**config.mk**
```make
export PLATFORM = asap7
export DESIGN_NAME = ama_riscv_operand_stage
export DESIGN_NICKNAME = d
export VERILOG_FILES = /design/src/rtl/ama_riscv_operand_stage.sv
export SDC_FILE = /design/constraint.sdc
export NUM_CORES = 1
export LEC_CHECK = 0
export ABC_CLOCK_PERIOD_IN_PS = 520
export BUFFER_PORTS_ARGS = -buffer_cell BUFx2_ASAP7_75t_R
export CAP_MARGIN = 25
export CORE_MARGIN = 1.5
export CORE_UTILIZATION = 46
export CORNER = WC
export DETAILED_ROUTE_END_ITERATION = 10
export PLACE_DENSITY = 0.8
export SLEW_MARGIN = 40
export SYNTH_ARGS = -nofsm -noshare
export SYNTH_HDL_FRONTEND = slang
export SYNTH_SLANG_ARGS = --single-unit
```
**constraint.sdc**
```tcl
# times in ps, capacitances in fF
create_clock -name clk -period 520 [get_ports clk]
set_input_delay 156 -clock clk [delete_from_list [all_inputs] [get_ports clk]]
set_output_delay 156 -clock clk [all_outputs]
set_load 1 [all_outputs]
```
**src/rtl/ama_riscv_operand_stage.sv**
```systemverilog
// ID-side operand stage: resolves RAW hazards by EX/WB forwarding, inserts load-use bubbles and
// registers resolved operands into ID/EX. Define AMA_RISCV_OPSTAGE_PERF_EN for stall/fwd counters.
module ama_riscv_operand_stage #(
  parameter int unsigned DATA_W  = 32,
  parameter int unsigned ADDR_W  = 5,
  parameter int unsigned REG_NUM = 32
) (
  input  logic              clk,
  input  logic              rst,
  input  logic              id_valid,
  input  logic [ADDR_W-1:0] id_rs1,
  input  logic [ADDR_W-1:0] id_rs2,
  input  logic              id_rs1_used,
  input  logic              id_rs2_used,
  input  logic [ADDR_W-1:0] id_rd,
  input  logic              id_rd_we,
  input  logic [DATA_W-1:0] rf_data_a,
  input  logic [DATA_W-1:0] rf_data_b,
  input  logic [ADDR_W-1:0] ex_rd,
  input  logic              ex_rd_we,
  input  logic              ex_is_load,
  input  logic [DATA_W-1:0] ex_result,
  input  logic [ADDR_W-1:0] wb_rd,
  input  logic              wb_we,
  input  logic [DATA_W-1:0] wb_data,
  input  logic              flush,
  input  logic              hold,
  output logic              stall_id,
  output logic              ex_valid,
  output logic [DATA_W-1:0] ex_op_a,
  output logic [DATA_W-1:0] ex_op_b,
  output logic [ADDR_W-1:0] ex_rd_o,
`ifdef AMA_RISCV_OPSTAGE_PERF_EN
  output logic [31:0]       perf_stall_cnt,
  output logic [31:0]       perf_fwd_cnt,
`endif
  output logic              ex_rd_we_o
);

  if (REG_NUM > (1 << ADDR_W)) begin : g_cfg_check
    $error("REG_NUM does not fit in ADDR_W address bits");
  end

  logic              ex_hit_a, ex_hit_b, wb_hit_a, wb_hit_b;
  logic [DATA_W-1:0] op_a, op_b;
  logic              load_use, load_en;

  logic              ex_valid_q, ex_valid_d;
  logic [DATA_W-1:0] ex_op_a_q, ex_op_a_d;
  logic [DATA_W-1:0] ex_op_b_q, ex_op_b_d;
  logic [ADDR_W-1:0] ex_rd_q, ex_rd_d;
  logic              ex_rd_we_q, ex_rd_we_d;

  // A nonzero source match implies a nonzero rd, so x0 is never a forwarding source.
  always_comb begin
    ex_hit_a = (id_rs1 != '0) && ex_rd_we && !ex_is_load && (ex_rd == id_rs1);
    ex_hit_b = (id_rs2 != '0) && ex_rd_we && !ex_is_load && (ex_rd == id_rs2);
    wb_hit_a = (id_rs1 != '0) && wb_we && (wb_rd == id_rs1);
    wb_hit_b = (id_rs2 != '0) && wb_we && (wb_rd == id_rs2);

    if (id_rs1 == '0)  op_a = '0;
    else if (ex_hit_a) op_a = ex_result;
    else if (wb_hit_a) op_a = wb_data;
    else               op_a = rf_data_a;

    if (id_rs2 == '0)  op_b = '0;
    else if (ex_hit_b) op_b = ex_result;
    else if (wb_hit_b) op_b = wb_data;
    else               op_b = rf_data_b;
  end

  always_comb begin
    load_use = id_valid && ex_rd_we && ex_is_load && (ex_rd != '0) &&
               ((id_rs1_used && (id_rs1 == ex_rd)) || (id_rs2_used && (id_rs2 == ex_rd)));
    stall_id = !rst && !flush && (hold || load_use);
    load_en  = !flush && !hold && !load_use;
  end

  always_comb begin
    ex_valid_d = ex_valid_q;
    ex_op_a_d  = ex_op_a_q;
    ex_op_b_d  = ex_op_b_q;
    ex_rd_d    = ex_rd_q;
    ex_rd_we_d = ex_rd_we_q;
    if (rst || flush || (!hold && load_use)) begin
      ex_valid_d = 1'b0;
      ex_op_a_d  = '0;
      ex_op_b_d  = '0;
      ex_rd_d    = '0;
      ex_rd_we_d = 1'b0;
    end else if (!hold) begin
      ex_valid_d = id_valid;
      ex_op_a_d  = op_a;
      ex_op_b_d  = op_b;
      ex_rd_d    = id_rd;
      ex_rd_we_d = id_valid && id_rd_we;
    end
  end

  always_ff @(posedge clk) begin
    ex_valid_q <= ex_valid_d;
    ex_op_a_q  <= ex_op_a_d;
    ex_op_b_q  <= ex_op_b_d;
    ex_rd_q    <= ex_rd_d;
    ex_rd_we_q <= ex_rd_we_d;
  end

  assign ex_valid   = ex_valid_q;
  assign ex_op_a    = ex_op_a_q;
  assign ex_op_b    = ex_op_b_q;
  assign ex_rd_o    = ex_rd_q;
  assign ex_rd_we_o = ex_rd_we_q;

`ifdef AMA_RISCV_OPSTAGE_PERF_EN
  logic [31:0] perf_stall_cnt_q, perf_stall_cnt_d;
  logic [31:0] perf_fwd_cnt_q, perf_fwd_cnt_d;
  logic        stall_inc, fwd_inc;

  always_comb begin
    stall_inc = load_use && !hold && !flush;
    fwd_inc   = load_en && id_valid && (ex_hit_a || ex_hit_b || wb_hit_a || wb_hit_b);
    perf_stall_cnt_d = perf_stall_cnt_q;
    perf_fwd_cnt_d   = perf_fwd_cnt_q;
    if (rst) begin
      perf_stall_cnt_d = '0;
      perf_fwd_cnt_d   = '0;
    end else begin
      if (stall_inc && (perf_stall_cnt_q != '1)) perf_stall_cnt_d = perf_stall_cnt_q + 32'd1;
      if (fwd_inc && (perf_fwd_cnt_q != '1))     perf_fwd_cnt_d   = perf_fwd_cnt_q + 32'd1;
    end
  end

  always_ff @(posedge clk) begin
    perf_stall_cnt_q <= perf_stall_cnt_d;
    perf_fwd_cnt_q   <= perf_fwd_cnt_d;
  end

  assign perf_stall_cnt = perf_stall_cnt_q;
  assign perf_fwd_cnt   = perf_fwd_cnt_q;
`else
  logic unused_load_en;
  assign unused_load_en = load_en;
`endif

endmodule

```
Yosys cells after proc, flatten, opt, wreduce, memory -nomap -nowiden:

Cells that the tools add are included.

* register bits: 71
* logic and storage cells: 50
* bits of input ports: 164

* reductions and logical operators: 33
* equal/unequal tests: 6
* multiplexer cells: 6

Operators by type and width (count)
* 32-bit 2-to-1 mux: 6
* 5-bit equality test: 6
* 1-bit logical AND: 20
* 5-bit nonzero test: 3
* 5-bit zero test: 2
* 1-bit zero test: 4
* 1-bit logical OR: 4

Logic depth before layout (Yosys ltp):

* depth in word-level cells: 6
* gate-level depth with buffers: 8
* gate-level depth less buffers: 5

Worst setup path before layout:

No wires, ideal clock.

* kind: input to output
* start point: in ex_rd[4]
* end point: out stall_id
* setup slack: -22.0 ps
* stages: 5
* required time: 364.0 ps
* arrival: 386.0 ps
* path through: XNOR2x2 > AND5x2 > AO22x2 > AND5x1 > OA21x2

* cells in the longest elaborated chain, start to end: 6

Ends and longest elaborated chain
* from (decl): line 19 `input logic [ADDR_W-1:0] ex_rd,`
* 5-bit equality test: line 74 `((id_rs1_used && (id_rs1 == ex_rd)) || (id_rs2_used && (id_rs2 == ex_rd)));`
* 1-bit logical AND: line 74
* 1-bit logical OR: line 74
* 1-bit logical AND *: line 73 `load_use = id_valid && ex_rd_we && ex_is_load && (ex_rd != '0) &&`
* 1-bit logical OR *: line 75 `stall_id = !rst && !flush && (hold || load_use);`
* 1-bit logical AND *: line 75
* to (decl): line 28 `output logic stall_id,`

Mark *: on every way between the ends. The rest lies on a longest branch, timed or not.

Final worst setup path:

* start point: in id_rs1[2]
* end point: out stall_id

* cells in the longest elaborated chain, start to end: 6

Ends and longest elaborated chain
* from (decl): line 11 `input logic [ADDR_W-1:0] id_rs1,`
* 5-bit equality test: line 74
* 1-bit logical AND: line 74
* 1-bit logical OR: line 74
* 1-bit logical AND: line 73
* 1-bit logical OR: line 75
* 1-bit logical AND: line 75

Every way passes these cells.

==> flow_metrics.env <==
export IMPL_max_slew_margin_pct=72.7
export IMPL_ys_seq_elements=71
export IMPL_h_tree_depth=3
export IMPL_cp_cell_sequence="BUFx3, XNOR2x1, AND5x2, AO22x2, AND5x1, OA21x2, BUFx3"
export IMPL_maxCapViolCount=0
export IMPL_hold_path_class="flop to flop"
export IMPL_grt_max_degree=33
export IMPL_p_seq_share_pct=42.6
export IMPL_cts_tree="done"
export IMPL_chipHeight_um=15.6
export IMPL_netlist_top_cells_area="DFFHQNx1 28%, OA21x2 22%, AO22x1 12%"
export IMPL_drt_pass1_iter_count=4
export IMPL_critPathLaunchType="primary input"
export IMPL_setup_tns_ps=-61.6
export IMPL_power_uw=314
export IMPL_antenna_left=0
export IMPL_grt_overflow_total=0
export IMPL_utilization_pct=61.2
export IMPL_pwr_share_clk_pct=28.3
export IMPL_track_usage_pct=10.9
export IMPL_critPathArrivalTime_ps=426
export IMPL_p_leak_uw=1.28
export IMPL_worstPathMaxFanout=2
export IMPL_worstMarginPinSlew_ps=87.3
export IMPL_drc_errors=0
export IMPL_p_int_uw=227
export IMPL_worst_path_max_delay_cell="AND5x2"
export IMPL_cts_made_buffers=9
export IMPL_path_clk_slew_ps=33
export IMPL_ir_drop_mv=1.31
export IMPL_setup_viol=1
export IMPL_critPathRequiredTime_ps=364
export IMPL_detail_route_iter0_violations=102
export IMPL_ys_seq_area_share_pct=28.3
export IMPL_clockRootBuffer="BUFx4"
export IMPL_synth_cell_area_um2=73.0
export IMPL_initial_core_util_pct=46.7
export IMPL_io_buffers=235
export IMPL_rsz0062_at_grt="true"
export IMPL_netlist_instances=616
export IMPL_die_w_um=15.6
export IMPL_drv_slew=0
export IMPL_power_density_nw_per_um2=3280
export IMPL_crit_top_cell="BUFx3"
export IMPL_yosysTopAreaCell="DFFHQNx1"
export IMPL_synth_distinct_cells=27
export IMPL_vias=6736
export IMPL_critPathMaxStageDelay_ps=63
export IMPL_io_pins=236
export IMPL_swShare_pct=27.1
export IMPL_max_freq_ghz=1.72
export IMPL_yosysTopAreaCellShare_pct=28.3
export IMPL_finClkSkew_ps=0
export IMPL_clock_latency_ps=91
export IMPL_clock_path_buffers=2
export IMPL_die_area_um2=243
export IMPL_clock_sinks=71
export IMPL_detail_route_wl_per_cell_um=2.40
export IMPL_finalHoldViolCount=0
export IMPL_p_sw_uw=85.1
export IMPL_syn2layout_area_growth_pct=30.9
export IMPL_grt_pass1_vias=6188
export IMPL_pwr_share_comb_pct=29.1
export IMPL_synth_nets=780
export IMPL_layout_commonest_cell="BUFx2"
export IMPL_dpl_hpwl_mm=1.75
export IMPL_vias_per_cell=7.12
export IMPL_drive_gt1_share_pct=58.0
export IMPL_final_cell_mix="242 x BUFx2, 161 x OA21x2, 104 x INVx1, 71 x DFFHQNx1"
export IMPL_gp_congestion=0.603
export IMPL_setup_slack_ps=-61.6
export IMPL_avgSynthCellArea_um2=0.119
export IMPL_grt_first_pass_wirelength_mm=3.35
export IMPL_antenna_cells=0
export IMPL_row_count=46
export IMPL_violations="setup timing"
export IMPL_wirelength_mm=2.27
export IMPL_status="finished, violations left"
export IMPL_coreArea_um2=156
export IMPL_nNetsFinal=1016
export IMPL_ys_warn_count=1
export IMPL_min_period_ps=582
export IMPL_fin_crit_sh_pct=112
export IMPL_setup_worst_path_class="primary input to primary output"
export IMPL_cp_end_kind="primary output"
final timing paths:
check,from,to,slack [ps],depth (start not counted)
setup / recovery,id_rs1[2],stall_id,-62,7
hold / removal,ex_rd_o[1]$_SDFFE_PP0N_,ex_rd_o[1]$_SDFFE_PP0N_,115,2
setup reg to reg,ex_op_a[21]$_SDFFE_PP0N_,ex_op_a[21]$_SDFFE_PP0N_,332,3
hold reg to reg,ex_rd_o[1]$_SDFFE_PP0N_,ex_rd_o[1]$_SDFFE_PP0N_,115,2
layout make-up:
class | count | area (um^2)
fillers | 820 | 60.7
multi-input cells | 383 | 42.7
repair buffers | 282 | 23.3
flip-flops and latches | 71 | 20.7
inverters | 105 | 4.61
well taps | 92 | 2.68
clock buffers | 13 | 1.62
per-stage QoR:
step | setup slack [ps] | cell area (um^2) | hold slack [ps] | cells
2_1_floorplan | -17.3 | 73.0 | 124 | 616
3_3_place_gp | -76.4 | 92.4 | 114 | 930
3_5_place_dp | -79.0 | 92.9 | 114 | 932
4_1_cts | -58.8 | 95.4 | 114 | 946
5_1_grt | -66.5 | 95.6 | 110 | 946
6_report | -61.6 | 95.6 | 115 | 946
critical path, delay by kind of cell:
kind,cells,cell delay (ps)
simple gates,2,116
compound gates,2,68
buf+inv,2,48
xor+xnor,1,36
sequential cells by signal, indices dropped and copies added (netlist names):
signal / cells
ex_valid: 1
ex_rd_we_o: 1
ex_op_a: 32
ex_op_b: 32
ex_rd_o: 5
logic make-up (layout without fill, tap and decap cells):
group	after synthesis	count (layout)	share of synthesized area, %
compound gates	268	268	41.0
buf+inv	162	400	13.2
simple gates	91	91	12.1
flops	71	71	28.3
xor+xnor	24	24	5.37
Yosys cell counts:
cell      instances
AND3x1           65
AO22x1           65
OR5x1             3
AOI211x1          1
OR4x1             1
OA211x2           5
AO21x1            1
DFFHQNx1         71
AO22x2            1
NAND2x1           2
BUFx6f            2
AND2x2            5
NOR2x1            1
AND4x1            4
AOI21x1          34
AND5x1            1
XOR2x2            4
BUFx2            51
NAND3x1           1
AND5x2            3
OA21x2          161
BUFx12f           4
INVx1           104
XNOR2x1           5
XNOR2x2          15
INVx2             1
OR2x2             5
power groups by stage:
stage	logic, uW	registers (uW)	clock network (uW)
6_report	91.2	134	88.6
5_1_grt	95.1	134	94.0
4_1_cts	90.6	134	89.3
3_5_place_dp	88.8	139	0
3_3_place_gp	87.3	139	0
2_1_floorplan	56.2	139	0
repair_timing:
action                                  in CTS  in global routing
hold buffers                                 0                  0
setup buffers                                1                  0
resized for setup                           30                  4
pin swaps                                   13                  5
endpoints found under the setup margin       1                  1
metal layers:
metal	track usage [%]	part of all wire (%)	up-vias	wire length, um
M7	0	0	-	0
M6	0	0	0	0
M5	5.23	7.8	0	177
M4	5.52	15	148	345
M3	20.3	44	555	988
M2	22.7	33	3446	757
M1	-	-	2587	-
Power figures use the tool's default switching activity.
